--- config.mk ---
export PLATFORM = ihp-sg13g2
export DESIGN_NAME = ase_pcie_ss_rd_cpl_splitter
export DESIGN_NICKNAME = d
export VERILOG_FILES = /design/src/rtl/ase_pcie_ss_rd_cpl_splitter.sv
export SDC_FILE = /design/constraint.sdc
export NUM_CORES = 1
export LEC_CHECK = 0
export BUFFER_PORTS_ARGS = -buffer_cell sg13g2_buf_2
export CAP_MARGIN = 40
export CORE_ASPECT_RATIO = 0.6
export CORE_UTILIZATION = 65
export DETAILED_ROUTE_END_ITERATION = 6
export GPL_ROUTABILITY_DRIVEN = 1
export PLACE_DENSITY = 0.94
export SYNTH_ARGS = -nofsm -noshare
export SYNTH_HDL_FRONTEND = slang
export SYNTH_SLANG_ARGS = --single-unit
--- constraint.sdc ---
create_clock -name clk -period 3.3 [get_ports clk]
set_input_delay 0.33 -clock clk [delete_from_list [all_inputs] [get_ports clk]]
set_output_delay 0.33 -clock clk [all_outputs]
set_load 0.02 [all_outputs]
--- src/rtl/ase_pcie_ss_rd_cpl_splitter.sv ---
// ase_pcie_ss_rd_cpl_splitter
// Takes one host DMA read request at a time and presents it as a sequence of
// completion segments. The first segment is trimmed so that it ends on a
// request-completion boundary; every later segment then starts aligned and is
// at most MAX_CPL_BYTES long. A per-tag busy bitmap rejects a tag that is
// still in flight, and outstanding_cnt reports how many tags are busy.
// MAX_OUTSTANDING must be at least 2 so that the tag index has a width.

module ase_pcie_ss_rd_cpl_splitter #(
    parameter int MAX_OUTSTANDING  = 256,
    parameter int TAG_W            = 10,
    parameter int MAX_RD_REQ_BYTES = 4096,
    parameter int RCB_BYTES        = 64,
    parameter int MAX_CPL_BYTES    = 256,
    parameter int LEN_W            = 13
) (
    input  logic               clk,
    input  logic               rst_n,

    input  logic               req_valid,
    output logic               req_ready,
    input  logic [TAG_W-1:0]   req_tag,
    input  logic [63:0]        req_addr,
    input  logic [LEN_W-1:0]   req_len,

    output logic               cpl_valid,
    input  logic               cpl_ready,
    output logic [TAG_W-1:0]   cpl_tag,
    output logic [63:0]        cpl_addr,
    output logic [LEN_W-1:0]   cpl_len,
    output logic [LEN_W-1:0]   cpl_byte_count,
    output logic               cpl_last,

    output logic               err_valid,
    output logic [1:0]         err_code,
    output logic [TAG_W:0]     outstanding_cnt
);

    localparam int RCB_LG    = $clog2(RCB_BYTES);
    localparam int TAG_IDX_W = $clog2(MAX_OUTSTANDING);

    localparam logic [TAG_W:0]   MAX_TAG_L = (TAG_W+1)'(MAX_OUTSTANDING);
    localparam logic [LEN_W-1:0] MAX_REQ_L = LEN_W'(MAX_RD_REQ_BYTES);
    localparam logic [LEN_W-1:0] MAX_CPL_L = LEN_W'(MAX_CPL_BYTES);

    localparam logic [1:0] ERR_BAD_TAG  = 2'd1;
    localparam logic [1:0] ERR_TAG_BUSY = 2'd2;
    localparam logic [1:0] ERR_BAD_LEN  = 2'd3;

    typedef enum logic [0:0] {
        IDLE  = 1'b0,
        SPLIT = 1'b1
    } state_t;

    state_t                 state_reg;
    logic                   req_ready_reg;
    logic                   cpl_valid_reg;
    logic [TAG_W-1:0]       cpl_tag_reg;
    logic [63:0]            cpl_addr_reg;
    logic [LEN_W-1:0]       cpl_len_reg;
    logic [LEN_W-1:0]       cpl_byte_count_reg;
    logic                   cpl_last_reg;
    logic                   err_valid_reg;
    logic [1:0]             err_code_reg;
    logic [TAG_W:0]         outstanding_cnt_reg;

    logic [MAX_OUTSTANDING-1:0] busy_reg;
    logic [MAX_OUTSTANDING-1:0] busy_next;

    logic                   tag_bad;
    logic                   tag_busy;
    logic                   len_bad;
    logic                   req_fire;
    logic                   set_en;
    logic                   clr_en;
    logic [TAG_IDX_W-1:0]   req_idx;
    logic [TAG_IDX_W-1:0]   cpl_idx;

    logic [LEN_W-1:0]       first_seg_next;
    logic [63:0]            addr_next;
    logic [LEN_W-1:0]       rem_next;
    logic [LEN_W-1:0]       seg_next;

    // Payload of the segment starting at a given RCB offset with rem bytes
    // left: never crosses the boundary that follows MAX_CPL_BYTES from the
    // last aligned point, and never exceeds what is left.
    function automatic logic [LEN_W-1:0] seg_len(input logic [RCB_LG-1:0] off,
                                                 input logic [LEN_W-1:0]  rem);
        logic [LEN_W-1:0] lim;
        lim = MAX_CPL_L - LEN_W'(off);
        return (rem < lim) ? rem : lim;
    endfunction

    assign req_idx  = req_tag[TAG_IDX_W-1:0];
    assign cpl_idx  = cpl_tag_reg[TAG_IDX_W-1:0];

    // Request checks and the next segment after the current one is taken.
    always_comb begin
        tag_bad        = ({1'b0, req_tag} >= MAX_TAG_L);
        tag_busy       = busy_reg[req_idx];
        len_bad        = (req_len == '0) || (req_len > MAX_REQ_L);
        req_fire       = (state_reg == IDLE) && req_valid && req_ready_reg;
        set_en         = req_fire && !tag_bad && !tag_busy && !len_bad;
        clr_en         = (state_reg == SPLIT) && cpl_valid_reg && cpl_ready && cpl_last_reg;
        first_seg_next = seg_len(req_addr[RCB_LG-1:0], req_len);
        addr_next      = cpl_addr_reg + 64'(cpl_len_reg);
        rem_next       = cpl_byte_count_reg - cpl_len_reg;
        seg_next       = seg_len(addr_next[RCB_LG-1:0], rem_next);
    end

    // Per-tag busy bit: set on a good request, cleared by its last segment.
    genvar gi;
    generate
        for (gi = 0; gi < MAX_OUTSTANDING; gi++) begin : g_busy
            always_comb begin
                busy_next[gi] = busy_reg[gi];
                if (set_en && (req_idx == TAG_IDX_W'(gi)))
                    busy_next[gi] = 1'b1;
                else if (clr_en && (cpl_idx == TAG_IDX_W'(gi)))
                    busy_next[gi] = 1'b0;
            end
        end
    endgenerate

    // Busy bitmap register.
    always_ff @(posedge clk or negedge rst_n) begin
        if (!rst_n)
            busy_reg <= '0;
        else
            busy_reg <= busy_next;
    end

    // Accept/split FSM with all handshake and completion outputs registered.
    always_ff @(posedge clk or negedge rst_n) begin
        if (!rst_n) begin
            state_reg           <= IDLE;
            req_ready_reg       <= 1'b1;
            cpl_valid_reg       <= 1'b0;
            cpl_tag_reg         <= '0;
            cpl_addr_reg        <= '0;
            cpl_len_reg         <= '0;
            cpl_byte_count_reg  <= '0;
            cpl_last_reg        <= 1'b0;
            err_valid_reg       <= 1'b0;
            err_code_reg        <= '0;
            outstanding_cnt_reg <= '0;
        end else begin
            err_valid_reg <= 1'b0;
            case (state_reg)
                IDLE: begin
                    req_ready_reg <= 1'b1;
                    if (req_fire) begin
                        if (tag_bad) begin
                            err_valid_reg <= 1'b1;
                            err_code_reg  <= ERR_BAD_TAG;
                        end else if (tag_busy) begin
                            err_valid_reg <= 1'b1;
                            err_code_reg  <= ERR_TAG_BUSY;
                        end else if (len_bad) begin
                            err_valid_reg <= 1'b1;
                            err_code_reg  <= ERR_BAD_LEN;
                        end else begin
                            state_reg           <= SPLIT;
                            req_ready_reg       <= 1'b0;
                            cpl_valid_reg       <= 1'b1;
                            cpl_tag_reg         <= req_tag;
                            cpl_addr_reg        <= req_addr;
                            cpl_len_reg         <= first_seg_next;
                            cpl_byte_count_reg  <= req_len;
                            cpl_last_reg        <= (first_seg_next == req_len);
                            outstanding_cnt_reg <= outstanding_cnt_reg + (TAG_W+1)'(1);
                        end
                    end
                end
                SPLIT: begin
                    req_ready_reg <= 1'b0;
                    if (cpl_valid_reg && cpl_ready) begin
                        if (cpl_last_reg) begin
                            state_reg           <= IDLE;
                            req_ready_reg       <= 1'b1;
                            cpl_valid_reg       <= 1'b0;
                            cpl_last_reg        <= 1'b0;
                            outstanding_cnt_reg <= outstanding_cnt_reg - (TAG_W+1)'(1);
                        end else begin
                            cpl_addr_reg       <= addr_next;
                            cpl_len_reg        <= seg_next;
                            cpl_byte_count_reg <= rem_next;
                            cpl_last_reg       <= (seg_next == rem_next);
                        end
                    end
                end
                default: begin
                    state_reg     <= IDLE;
                    req_ready_reg <= 1'b1;
                    cpl_valid_reg <= 1'b0;
                end
            endcase
        end
    end

    // Releasing a tag that is not marked busy means the bookkeeping is broken.
    a_release_busy: assert property (@(posedge clk) disable iff (!rst_n)
        clr_en |-> busy_reg[cpl_idx]);

    assign req_ready       = req_ready_reg;
    assign cpl_valid       = cpl_valid_reg;
    assign cpl_tag         = cpl_tag_reg;
    assign cpl_addr        = cpl_addr_reg;
    assign cpl_len         = cpl_len_reg;
    assign cpl_byte_count  = cpl_byte_count_reg;
    assign cpl_last        = cpl_last_reg;
    assign err_valid       = err_valid_reg;
    assign err_code        = err_code_reg;
    assign outstanding_cnt = outstanding_cnt_reg;

endmodule

# --- Yosys cells after proc, flatten, opt, wreduce, memory -nomap -nowiden ---
# Index checks and enable logic that the tools add are counted.
op_classes:
  addsub: 6
  order_cmp: 5
  n_eq_ne: 519
  n_mux: 577
  bitwise: 4
  reduce_logical: 790
op_table:
  columns: ["cell", "count"]
  rows:
  - ["$eq A8 B8 Y1 const B", 256]
  - ["$eq A8 B7 Y1 const B", 128]
  - ["$mux W1", 539]
  - ["$logic_and A1 B1 Y1", 521]
  - ["$eq A8 B6 Y1 const B", 64]
  - ["$reduce_bool A2 Y1", 256]
  - ["$mux W64", 6]
  - ["$eq A8 B5 Y1 const B", 32]
  - ["$mux W13", 14]
  - ["$eq A8 B4 Y1 const B", 16]
  - ["$pmux W64 S2", 1]
  - ["$mux W11", 6]
  - ["$add A64 B13 Y64", 1]
  - ["$eq A8 B3 Y1 const B", 8]
  - ["$pmux W13 S2", 2]
  - ["$eq A8 B2 Y1 const B", 4]
  - ["$eq A13 B13 Y1", 2]
  - ["$lt A13 B13 Y1", 2]
  - ["$pmux W11 S2", 1]
  - ["$sub A9 B6 Y10 const A", 2]
  - ["$eq A8 B1 Y1 const B", 2]
  - ["$logic_not A8 Y1", 2]
  - ["$gt A13 B13 Y1 const B", 1]
  - ["$logic_not A13 Y1", 1]
  - ["17 further kinds", 34]
word_totals:
  regBits: 374
  in_bits: 91
  output_inout_bits: 117
  word_cells: 2168

# --- Depth between registers and ports, before layout ---
# Gate-level depths: netlist of run 1.
depth:
  ltp_word: 9
  depth_mapped: 17
  mapped_depth_nobuf: 10

# --- Worst setup path before layout of run 1 ---
# Ideal clock, no wire load.
synth_timing:
  kind: "input-to-reg"
  from: "in req_tag[0]"
  to: "reg cpl_byte_count_reg[7], in the netlist cpl_byte_count[7]"
  setup_ps: 122
  arrival_time_ps: 2114
  required_time_ps: 3178
  path_slack_ps: 1064
  stages: 15
  n_path_buf: 7
  path_cell_list: "buf_2 > buf_8 > buf_8 > mux4_1 > mux4_1 > mux4_1 > a22oi_1 > nand2_1 > or3_1 > buf_4 > nand2_1 > buf_4 > buf_4 > buf_4 > mux2_1"
synth_via:
  elab_chain_cells: 4
  word_cells_on_any_way: 6
  classes_between: "1 x order compare; 2 x eq/ne; 2 x mux; 1 x reduce/logical"
synth_lines:
  columns: ["element", "line_no", "rtl"]
  rows:
  - ["start, declared", "22", "input logic [TAG_W-1:0] req_tag,"]
  - ["$bmux W1 S8", "100", "tag_busy = busy_reg[req_idx];"]
  - ["$mux W1 (not written as such)", "100", null]
  - ["$ne A2 B2 Y1 (no line)", null, null]
  - ["$reduce_and A6 Y1 (no line) *", null, null]
  - ["end signal, assigned", "169", "cpl_byte_count_reg <= req_len;"]
  - ["end signal, assigned", "187", "cpl_byte_count_reg <= rem_next;"]
  - ["end, declared", "61", "logic [LEN_W-1:0] cpl_byte_count_reg;"]
# Mark *: on every way between the ends. The rest lies on a longest branch, timed or not. The select of a mux whose other input is x is not followed.
# A chain may end at the register's enable or synchronous reset.

# --- Final worst setup path of run 1 ---
layout_timing:
  from: "in req_tag[0]"
  to: "reg busy_reg[188]"
layout_via:
  elab_chain_cells: 7
  word_cells_on_any_way: 12
  classes_between: "1 x order compare; 1 x eq/ne; 3 x mux; 7 x reduce/logical"
layout_lines:
  columns: ["element", "line_no", "rtl"]
  rows:
  - ["$bmux W1 S8 or $ge A10 B9 Y1 (tied branches)", "100, 99", null]
  - ["$mux W1 (not written as such) or $logic_not A1 Y1 (tied branches)", "100, 103", null]
  - ["$logic_not A1 Y1 or $logic_and A1 B1 Y1 (tied branches)", "103", "set_en = req_fire && !tag_bad && !tag_busy && !len_bad;"]
  - ["$logic_and A1 B1 Y1 (2 in series)", "103", null]
  - ["$logic_and A1 B1 Y1 *", "117", "if (set_en && (req_idx == TAG_IDX_W'(gi)))"]
  - ["$mux W1 or $reduce_bool A2 Y1 (tied branches)", null, null]
  - ["end signal, assigned", "130", "busy_reg <= busy_next;"]
  - ["end, declared", "67", "logic [MAX_OUTSTANDING-1:0] busy_reg;"]
# Marks and branches as above.

==> results_tabular.tex, run 1 <==
\begin{tabular}{lr}
\hline
Metric & Value \\
\hline
\multicolumn{2}{l}{\textbf{Min path}} \\
Hold\_sp & req\_addr[41] \\
Worst hold path type & input pin to flop \\
\multicolumn{2}{l}{\textbf{Drt}} \\
Metal4 wirelength from detailed routing & 10000 um \\
Vias & 20.9k \\
Violation count after the first detailed-route iteration & 2352 \\
Residual DRC & 0 \\
Routed length per placed instance & 40.1 um \\
Detailed-route vias per instance & 8.01 \\
Routed Antenna Nets & 0 \\
Post-route Metal2 wirelength & 43700 um \\
Length of routed Metal3 wiring & 48900 um \\
Initial DRT Pass Iterations & 5 \\
Total routed wirelength & 104000 um \\
\multicolumn{2}{l}{\textbf{Layout}} \\
Antenna Diode Count & 0 \\
Net count reported at finish & 2697 \\
Filler-free cell count of the finished design & 2606 \\
Proportion of layout cells with a drive suffix above 1 & 11.8\% \\
Layout Utilization & 72.2\% \\
Area Growth Syn to Fin & 9.75\% \\
Flip-flop count of the largest register after layout & 256 \\
\multicolumn{2}{l}{\textbf{Critical path}} \\
Highest-delay cell along the critical path & sg13g2\_nand4\_1 \\
Cells along the critical path & buf\_2 -> buf\_8 -> buf\_1 -> mux4\_1 -> mux4\_1 -> mux4\_1 -> a22oi\_1 -> nand2\_1 -> nor3\_1 -> buf\_2 -> nand4\_1 -> buf\_4 -> o21ai\_1 \\
Critical Path Source & req\_tag[0] \\
Data arrival time of the critical path & 3.12 ns \\
Path type of the worst setup path & input pin to flop \\
Worst reg2reg startpoint & cpl\_len[3] \\
CP Data Required Time & 3.44 ns \\
Most common cell on crit path & sg13g2\_mux4\_1 \\
Worst setup SP type & input pin \\
Kind of end point of the critical path & flop \\
Worst path max stage delay & 0.46 ns \\
Top delay family on crit path & simple AND/OR/NAND/NOR gates \\
Buffer and inverter count on the worst path & 5 \\
Maximum fanout count along the critical path & 8 \\
\multicolumn{2}{l}{\textbf{Clock tree}} \\
Clock tree from TritonCTS & built \\
TritonCTS sink count & 370 \\
Latest clock arrival within the worst-skew pair & 0.28 ns \\
CTS Root Buffer Type & sg13g2\_buf\_16 \\
Post-CTS Setup Inserts & 0 \\
Number of buffers added by the clock tree synthesis step & 56 \\
H-tree depth & 3 \\
Number of cells upsized or downsized after cts & 0 \\
Maximum buffer depth of the clock tree & 3 \\
Clock slew seen by the registers of the worst setup and hold paths & 0.03 ns \\
Number of hold-repair buffers added at the cts stage & 0 \\
\multicolumn{2}{l}{\textbf{Synth}} \\
Cell variety after synth & 40 \\
Largest family of logic cells by synthesized area & compound AO/OA/AOI/OAI gates \\
Flip-flop and latch count after synthesis & 370 \\
Area fraction in and, or, nand and nor cells after synthesis & 12.7\% \\
Compound-Gate Fraction of Synth Area & 20.3\% \\
Fraction of synthesized cell area in xor and xnor cells & 1.88\% \\
Area of the mapped netlist & 0.0394 mm\^{}2 \\
Multiplexer share of the synthesized area & 10.0\% \\
Cells after Synth & 2352 \\
Mean instance size in the synthesized netlist & 16.8 um\^{}2 \\
Sequential cell area fraction in the yosys report & 46.0\% \\
Yosys Warn Count & 1 \\
Most common flop cell mapped by yosys & sg13g2\_dfrbpq\_1 \\
\multicolumn{2}{l}{\textbf{Placement}} \\
Quantity of I/O buffers inserted on ports & 203 \\
Global placer's final weighted congestion & 0.608 \\
HPWL Detailed & 80400 um \\
Cell total after placement & 2548 \\
Pre-CTS setup slack & 0.208 ns \\
\multicolumn{2}{l}{\textbf{Power}} \\
IR Drop Worst-Case VDD & 3.92 mV \\
Total power per unit cell area & 239 mW/mm\^{}2 \\
Lkg Pwr & 1370 nW \\
Overall power of the completed layout & 10.3 mW \\
\multicolumn{2}{l}{\textbf{GRT}} \\
Global routing usage summed across all routing layers & 16.6\% \\
Maximum number of pins on one net before global-route repair & 9 \\
Number of antenna violations at the first check in global routing & 0 \\
Via count of the first global-routing pass & 19.9k \\
Wire length of the first global-routing pass & 155000 um \\
GR Overflow Total & 0 \\
\multicolumn{2}{l}{\textbf{STA}} \\
Pins over their fanout limit & 0 \\
Transition time at the pin with the least slew margin & 0.701 ns \\
Max Clk Rate & 335 MHz \\
Final setup TNS & 0 ns \\
Final worst-path setup slack & 0.313 ns \\
RSZ-0062 raised after global routing & no \\
Total count of max-transition violations in the final report & 0 \\
Relative slew slack & 72.0\% \\
Clock Skew & 0.0131 ns \\
Hold Violations, Final & 0 \\
Post-route clock period utilization & 90.5\% \\
Endpoints failing setup & 0 \\
Post-layout min period & 2.99 ns \\
\multicolumn{2}{l}{\textbf{Floorplan}} \\
Area inside the core boundary & 0.0600 mm\^{}2 \\
Number of rows created at floorplan & 50 \\
Starting density of the core & 65.7\% \\
Num ports & 208 \\
Number of well taps & 0 \\
Die outline height & 226 um \\
Die width & 353 um \\
Die Outline Area & 0.0797 mm\^{}2 \\
\multicolumn{2}{l}{\textbf{Status}} \\
Status & completed \\
\multicolumn{2}{l}{\textbf{Run}} \\
Number of maximum-capacitance constraint violations & 0 \\
\hline
\end{tabular}
## worst register-to-register path: cells and delay by family, from the launching register on
family	cells	stage delay, ns
mux	1	0.20
buf+inv	3	0.62
compound gates	5	1.08
simple gates	3	0.53
xor+xnor	1	0.21
flops	1	0.20
## cell usage in the layout (no fill, tap or decap), drive strengths merged
cell / count
or4: 5
buf: 603
and3: 19
xnor2: 32
nor4: 10
a21o: 28
xor2: 19
a221oi: 38
nand2: 78
nor2b: 41
o21ai: 652
mux2: 41
nand3: 78
nand2b: 69
or3: 5
and4: 6
a22oi: 14
mux4: 84
tielo: 4
or2: 7
a21oi: 114
and2: 37
nand3b: 4
nor2: 105
nand4: 40
inv: 53
dfrbpq: 370
nor3: 50
## worst paths after layout
kind / end / slack (ns) / cells after the start
worst max-delay path: busy_reg[188] / 0.31 / 13
worst min-delay path: cpl_addr[41] / 0.24 / 3
worst max register to register: cpl_len[4] / 0.32 / 13
worst min register to register: cpl_tag[9] / 0.27 / 1
max in group asynchronous: cpl_tag[1] / 1.90 / 5
min in group asynchronous: busy_reg[194] / 0.35 / 1
## power breakdown
group	internal, mW	total [mW]	switching, mW
Combinational	0.176	0.371	0.195
Clock	2.56	3.92	1.36
Sequential	6.03	6.03	0
## layer usage
metal	vias to the layer above	share of wire (%)	track usage, %
Metal4	143	9.6	1.78
Metal3	1671	47	28.3
Metal2	9860	42	36.6
Metal5	-	1.8	0.472
Metal1	9211	-	-
## final cells by class
class	count	area, um^2
flip-flops and latches	370	18100
multi-input cells	1576	17700
fillers	2483	16700
repair buffers	545	4500
clock buffers	58	2630
inverters	53	290
tie cells	4	29.0
## synth_stat cells, types with 39 or more instances
| cell type | number | area share (%) |
|---|---|---|
| sg13g2_buf_4 | 42 | 1.5 |
| sg13g2_nand2_1 | 78 | 1.4 |
| sg13g2_inv_1 | 52 | 0.72 |
| sg13g2_buf_1 | 229 | 4.2 |
| sg13g2_buf_2 | 62 | 1.4 |
| sg13g2_nand2b_1 | 67 | 1.5 |
| sg13g2_nand4_1 | 40 | 1.1 |
| sg13g2_nor3_1 | 49 | 1.1 |
| sg13g2_mux4_1 | 84 | 8.1 |
| sg13g2_nand3_1 | 78 | 1.8 |
| sg13g2_nor2_1 | 102 | 1.9 |
| sg13g2_dfrbpq_1 | 370 | 46 |
| sg13g2_mux2_1 | 41 | 1.9 |
| sg13g2_o21ai_1 | 652 | 15 |
| sg13g2_a21oi_1 | 112 | 2.6 |
| sg13g2_nor2b_1 | 39 | 0.90 |
## kinds of logic after synthesis
family          count (synthesis)
compound gates                846
xor+xnor                       51
buf+inv                       405
flops                         370
mux                           125
other cells                     1
simple gates                  554
## through the flow
step / hold slack [ns] / cell area, um^2
global route: 0.201 / 43300
floorplan: 0.270 / 39400
finish: 0.237 / 43300
detailed placement: 0.266 / 40600
global placement: 0.266 / 40600
CTS: 0.195 / 43300
(Power assumes the default switching activity.)
==> run 2, diff against run 1 <==
--- a/config.mk
+++ b/config.mk
@@ -8,6 +8,8 @@
 export BUFFER_PORTS_ARGS = -buffer_cell sg13g2_buf_2
 export CAP_MARGIN = 40
+export CELL_PAD_IN_SITES_DETAIL_PLACEMENT = 1
+export CELL_PAD_IN_SITES_GLOBAL_PLACEMENT = 2
 export CORE_ASPECT_RATIO = 0.6
-export CORE_UTILIZATION = 65
+export CORE_UTILIZATION = 44
 export DETAILED_ROUTE_END_ITERATION = 6
 export GPL_ROUTABILITY_DRIVEN = 1
==> constraint.sdc (replaced) <==
create_clock -name clk -period 3.3 [get_ports clk]
set_input_delay 0.33 -clock clk [delete_from_list [all_inputs] [get_ports clk]]
set_output_delay 0.33 -clock clk [all_outputs]
set_load 0.005 [all_outputs]
==> run 2 against run 1 <==
Effect of this change:
- total power is 0.34% higher
- first-iteration DRC count shrank 43%
- fmax decreased by 5.5%
- wire length is 8.6% higher
- clock power about the same
- sequential share of layout area decreased by 0.068 points
- non-clock buffer count is 11 higher
==> results_tabular.tex, run 2 (synthesized netlist as in run 1, its figures left out) <==
\begin{tabular}{lr}
\hline
Metric & Value \\
\hline
\multicolumn{2}{l}{\textbf{STA}} \\
RSZ-0062 raised after global routing & no \\
Post-route clock period utilization & 95.7\% \\
Relative slew slack & 70.6\% \\
Post-layout min period & 3.16 ns \\
Transition time at the pin with the least slew margin & 0.738 ns \\
Endpoints failing setup & 0 \\
Total count of max-transition violations in the final report & 0 \\
Hold Violations, Final & 0 \\
Pins over their fanout limit & 0 \\
Max Clk Rate & 316 MHz \\
Clock Skew & 0.0108 ns \\
Final setup TNS & 0 ns \\
\multicolumn{2}{l}{\textbf{Floorplan}} \\
Die width & 421 um \\
Starting density of the core & 45.0\% \\
Area inside the core boundary & 0.0875 mm\^{}2 \\
Number of rows created at floorplan & 60 \\
Number of well taps & 0 \\
Die Outline Area & 0.112 mm\^{}2 \\
Num ports & 208 \\
Die outline height & 267 um \\
\multicolumn{2}{l}{\textbf{Drt}} \\
Residual DRC & 0 \\
Vias & 19.5k \\
Total routed wirelength & 113000 um \\
Routed Antenna Nets & 0 \\
Length of routed Metal3 wiring & 56800 um \\
Post-route Metal2 wirelength & 53300 um \\
Violation count after the first detailed-route iteration & 1330 \\
Metal4 wirelength from detailed routing & 2840 um \\
Detailed-route vias per instance & 7.47 \\
Initial DRT Pass Iterations & 5 \\
Routed length per placed instance & 43.4 um \\
\multicolumn{2}{l}{\textbf{Clock tree}} \\
CTS Root Buffer Type & sg13g2\_buf\_16 \\
H-tree depth & 3 \\
Number of buffers added by the clock tree synthesis step & 56 \\
Clock slew seen by the registers of the worst setup and hold paths & 0.03 ns \\
Number of cells upsized or downsized after cts & 0 \\
Number of hold-repair buffers added at the cts stage & 0 \\
Latest clock arrival within the worst-skew pair & 0.28 ns \\
Post-CTS Setup Inserts & 0 \\
Clock tree from TritonCTS & built \\
TritonCTS sink count & 370 \\
Maximum buffer depth of the clock tree & 3 \\
\multicolumn{2}{l}{\textbf{Critical path}} \\
Maximum fanout count along the critical path & 8 \\
CP Data Required Time & 3.45 ns \\
Number of cells on the worst reg-to-reg path & 12 \\
Path type of the worst setup path & input pin to flop \\
R2r endpoint & cpl\_len[5] \\
Worst reg2reg startpoint & cpl\_len[0] \\
Setup slack of the most critical reg-to-reg path & 0.25 ns \\
Data arrival time of the critical path & 3.30 ns \\
Worst setup SP type & input pin \\
Kind of end point of the critical path & flop \\
\multicolumn{2}{l}{\textbf{Min path}} \\
Endpoint with the worst hold slack & cpl\_addr[41] \\
Number of cells on the worst hold path & 3 \\
Worst hold path type & input pin to flop \\
Hold\_sp & req\_addr[41] \\
\multicolumn{2}{l}{\textbf{Status}} \\
Status & completed \\
\multicolumn{2}{l}{\textbf{Layout}} \\
Area Growth Syn to Fin & 9.93\% \\
Sequential cell area in the final layout & 0.0181 mm\^{}2 \\
Area of the multi-input gates & 0.0177 mm\^{}2 \\
Leading cell type in the layout, fill and taps excluded & sg13g2\_o21ai\_1 \\
Proportion of layout cells with a drive suffix above 1 & 11.8\% \\
Most frequent cells in the layout & 652 x sg13g2\_o21ai\_1, 370 x sg13g2\_dfrbpq\_1, 317 x sg13g2\_buf\_1 \\
Net count reported at finish & 2708 \\
Flip-flop count of the largest register after layout & 256 \\
Final non-filler cell area & 0.0433 mm\^{}2 \\
Filler cell count in the final layout & 5717 \\
Antenna Diode Count & 0 \\
\multicolumn{2}{l}{\textbf{Run}} \\
Number of maximum-capacitance constraint violations & 0 \\
\multicolumn{2}{l}{\textbf{Placement}} \\
HPWL Detailed & 88900 um \\
Global placer's final weighted congestion & 0.531 \\
Area after DPL & 0.0407 mm\^{}2 \\
Quantity of I/O buffers inserted on ports & 203 \\
\multicolumn{2}{l}{\textbf{GRT}} \\
Number of antenna violations at the first check in global routing & 0 \\
Maximum number of pins on one net before global-route repair & 9 \\
Global routing usage summed across all routing layers & 12.7\% \\
GR Overflow Total & 0 \\
Wire length of the first global-routing pass & 167000 um \\
Via count of the first global-routing pass & 20.3k \\
\multicolumn{2}{l}{\textbf{Power}} \\
Lkg Pwr & 2790 nW \\
Total power per unit cell area & 239 mW/mm\^{}2 \\
IR Drop Worst-Case VDD & 3.65 mV \\
\hline
\end{tabular}
==> run 2: changes by cell type in the layout (fill, tap and decap cells not counted) <==
cell and delta:
sg13g2_buf_1 +8, sg13g2_buf_8 -1, sg13g2_buf_2 +4
==> run 2: through the flow <==
stage                     total power [mW]  utilization, %  std cells  hold slack (ns)  setup slack [ns]
final                                 10.4            49.5       2617            0.227             0.140
after global routing                  10.5            49.5       2617            0.192            0.0922
after CTS                             10.3            49.5       2617            0.187             0.279
after detailed placement              6.45            46.5       2559            0.268           -0.0466
after global placement                6.44            46.5       2559            0.273            0.0169
after floorplan                       6.29               -       2355            0.263              1.06
==> run 2: cell type report <==
cell class                      instances  share of cell area [%]
Multi-Input combinational cell       1576                    40.8
Timing Repair Buffer                  556                    10.5
Inverter                               53                   0.670
Sequential cell                       370                    41.8
Clock buffer                           58                    6.07
Tie cell                                4                  0.0670
==> run 2: critical path: stages <==
cell and delay (ns):
sg13g2_buf_2 0.15, sg13g2_buf_8 0.14, sg13g2_buf_1 0.24, sg13g2_mux4_1 0.36
sg13g2_mux4_1 0.26, sg13g2_mux4_1 0.21, sg13g2_a22oi_1 0.17, sg13g2_nand2_1 0.20
sg13g2_nor3_1 0.20, sg13g2_buf_2 0.17, sg13g2_buf_1 0.16, sg13g2_nand4_1 0.40
sg13g2_buf_1 0.19, sg13g2_o21ai_1 0.10
==> run 2: worst max-delay path by stage <==
stage / from / to / slack (ns)
floorplan: req_tag[0] / cpl_byte_count[7] / 1.06
global placement: req_tag[0] / busy_reg[115] / 0.02
detailed placement: req_tag[1] / busy_reg[119] / -0.05
CTS: req_tag[1] / busy_reg[119] / 0.28
global route: cpl_len[0] / cpl_len[5] / 0.09
finish: req_tag[0] / busy_reg[114] / 0.14
==> run 2: routing by layer <==
layer	vias up	GRT usage [%]	part of all wire (%)
Metal1	9223	-	-
Metal5	-	0.169	0.48
Metal4	25	0.0295	2.5
Metal3	550	23.3	50
Metal2	9744	27.5	47
==> run 2: where the power goes <==
group | total [mW] | internal (mW) | switching [mW]
combinational | 0.377 | 0.175 | 0.201
sequential | 6.03 | 6.03 | 0
clock | 3.95 | 2.56 | 1.39
total | 10.4 | 8.76 | 1.59
==> run 3, diff against run 2 <==
Settings changed: CORE_UTILIZATION 44 to 33, PLACE_DENSITY 0.94 to 0.74.
==> run 3 against run 2 <==
Effect of this change:
- register-to-register slack improved by 0.12 ns
- critical path type is now flop to flop
- worst setup slack improved by 0.23 ns
- largest cell class unchanged
- utilization fell by 13 points
- total power increased by 0.60%
- sequential cell count did not move
- clock skew increased by 0.0040 ns
- critical endpoint is now cpl_len[6]
==> results_tabular.tex, run 3 (synthesized netlist as in run 1, its figures left out) <==
\begin{tabular}{lr}
\hline
Metric & Value \\
\hline
\multicolumn{2}{l}{\textbf{Clock tree}} \\
CTS Root Buffer Type & sg13g2\_buf\_16 \\
Maximum buffer depth of the clock tree & 3 \\
Clock slew seen by the registers of the worst setup and hold paths & 0.03 ns \\
Clock tree from TritonCTS & built \\
Post-CTS Setup Inserts & 0 \\
Number of cells upsized or downsized after cts & 0 \\
H-tree depth & 3 \\
Number of buffers added by the clock tree synthesis step & 56 \\
TritonCTS sink count & 370 \\
Latest clock arrival within the worst-skew pair & 0.29 ns \\
Number of hold-repair buffers added at the cts stage & 0 \\
\multicolumn{2}{l}{\textbf{Layout}} \\
Most frequent cells in the layout & 652 x sg13g2\_o21ai\_1, 370 x sg13g2\_dfrbpq\_1, 294 x sg13g2\_buf\_1 \\
Net count reported at finish & 2706 \\
Leading cell type in the layout, fill and taps excluded & sg13g2\_o21ai\_1 \\
Area of the multi-input gates & 0.0177 mm\^{}2 \\
Flip-flop count of the largest register after layout & 256 \\
Antenna Diode Count & 0 \\
Sequential cell area in the final layout & 0.0181 mm\^{}2 \\
Proportion of layout cells with a drive suffix above 1 & 12.7\% \\
Final non-filler cell area & 0.0435 mm\^{}2 \\
Filler cell count in the final layout & 8108 \\
Area Growth Syn to Fin & 10.3\% \\
\multicolumn{2}{l}{\textbf{Critical path}} \\
Data arrival time of the critical path & 3.07 ns \\
Maximum fanout count along the critical path & 8 \\
Setup slack of the most critical reg-to-reg path & 0.37 ns \\
Number of cells on the worst reg-to-reg path & 12 \\
Worst setup SP type & flop \\
Timing endpoint of the critical path & cpl\_len[6] \\
Critical Path Source & cpl\_addr[1] \\
CP Data Required Time & 3.44 ns \\
Path type of the worst setup path & flop to flop \\
Kind of end point of the critical path & flop \\
R2r endpoint & cpl\_len[6] \\
Worst reg2reg startpoint & cpl\_addr[1] \\
\multicolumn{2}{l}{\textbf{Placement}} \\
Pre-CTS setup slack & 0.132 ns \\
Quantity of I/O buffers inserted on ports & 203 \\
Area after DPL & 0.0408 mm\^{}2 \\
HPWL Detailed & 92900 um \\
Global placer's final weighted congestion & 0.513 \\
\multicolumn{2}{l}{\textbf{Power}} \\
Lkg Pwr & 4690 nW \\
IR Drop Worst-Case VDD & 5.59 mV \\
Total power per unit cell area & 240 mW/mm\^{}2 \\
Overall power of the completed layout & 10.4 mW \\
\multicolumn{2}{l}{\textbf{STA}} \\
Pins over their fanout limit & 0 \\
Relative slew slack & 71.6\% \\
Clock Skew & 0.0147 ns \\
Max Clk Rate & 342 MHz \\
Endpoints failing setup & 0 \\
Transition time at the pin with the least slew margin & 0.712 ns \\
RSZ-0062 raised after global routing & no \\
Total count of max-transition violations in the final report & 0 \\
Post-layout min period & 2.93 ns \\
Final worst-path setup slack & 0.373 ns \\
Final setup TNS & 0 ns \\
Final hold slack & 0.214 ns \\
Hold Violations, Final & 0 \\
Post-route clock period utilization & 88.7\% \\
\multicolumn{2}{l}{\textbf{GRT}} \\
Via count of the first global-routing pass & 20.4k \\
Maximum number of pins on one net before global-route repair & 9 \\
Global routing usage summed across all routing layers & 10.1\% \\
GR Overflow Total & 0 \\
Wire length of the first global-routing pass & 170000 um \\
Number of antenna violations at the first check in global routing & 0 \\
\multicolumn{2}{l}{\textbf{Min path}} \\
Worst hold path type & input pin to flop \\
Number of cells on the worst hold path & 3 \\
\multicolumn{2}{l}{\textbf{Drt}} \\
Initial DRT Pass Iterations & 5 \\
Vias & 19.1k \\
Residual DRC & 0 \\
Total routed wirelength & 118000 um \\
Routed length per placed instance & 44.9 um \\
Routed Antenna Nets & 0 \\
Detailed-route vias per instance & 7.29 \\
Violation count after the first detailed-route iteration & 1027 \\
\multicolumn{2}{l}{\textbf{Status}} \\
Status & completed \\
\multicolumn{2}{l}{\textbf{Floorplan}} \\
Starting density of the core & 33.4\% \\
Num ports & 208 \\
Number of rows created at floorplan & 70 \\
Die width & 481 um \\
Area inside the core boundary & 0.118 mm\^{}2 \\
Die outline height & 303 um \\
Die Outline Area & 0.146 mm\^{}2 \\
Number of well taps & 0 \\
\multicolumn{2}{l}{\textbf{Run}} \\
Number of maximum-capacitance constraint violations & 0 \\
\hline
\end{tabular}
run 3: cell types whose count changed in the layout (fill, tap and decap cells not counted), sizes merged:
cell,before,now
buf,614,612
run 3: cell type report:
cell class / instances / share of cell area, %
Sequential cell: 370 / 41.7
Multi-Input combinational cell: 1576 / 40.7
Timing Repair Buffer: 554 / 10.8
Clock buffer: 58 / 6.05
Inverter: 53 / 0.668
Tie cell: 4 / 0.0668
run 3: metrics by stage:
step | util (%) | cells
5_1_grt | 36.9 | 2615
2_1_floorplan | - | 2355
4_1_cts | 36.9 | 2615
6_report | 36.9 | 2615
3_3_place_gp | 34.6 | 2557
3_5_place_dp | 34.6 | 2557
run 3: critical path: stages, from the launching register on:
cell             delay (ns)
sg13g2_dfrbpq_1        0.27
sg13g2_buf_1           0.18
sg13g2_and3_1          0.22
sg13g2_a21oi_1         0.11
sg13g2_a21o_1          0.20
sg13g2_o21ai_1         0.14
sg13g2_nand4_1         0.22
sg13g2_xnor2_1         0.21
sg13g2_nand2b_1        0.14
sg13g2_a221oi_1        0.59
sg13g2_buf_1           0.24
sg13g2_o21ai_1         0.11
sg13g2_o21ai_1         0.15
run 3: report_power, final:
| part | total [mW] | internal (mW) | switching (mW) |
|---|---|---|---|
| sequential | 6.03 | 6.03 | 0 |
| combinational | 0.382 | 0.181 | 0.201 |
| clock | 4.00 | 2.56 | 1.44 |
run 3: worst min path at each step:
stage                 start            end  slack, ns
2_1_floorplan    cpl_tag[8]     cpl_tag[8]       0.26
3_3_place_gp     cpl_tag[9]     cpl_tag[9]       0.26
3_5_place_dp     cpl_tag[8]     cpl_tag[8]       0.27
4_1_cts        req_addr[41]   cpl_addr[41]       0.15
5_1_grt               rst_n  busy_reg[152]       0.15
6_report       req_addr[41]   cpl_addr[41]       0.21
run 3: routing by layer:
metal	wire, um	track usage (%)
Metal2	54000	20.8
Metal3	61400	19.6
Metal4	1830	0.0845
Metal5	224	0.0443
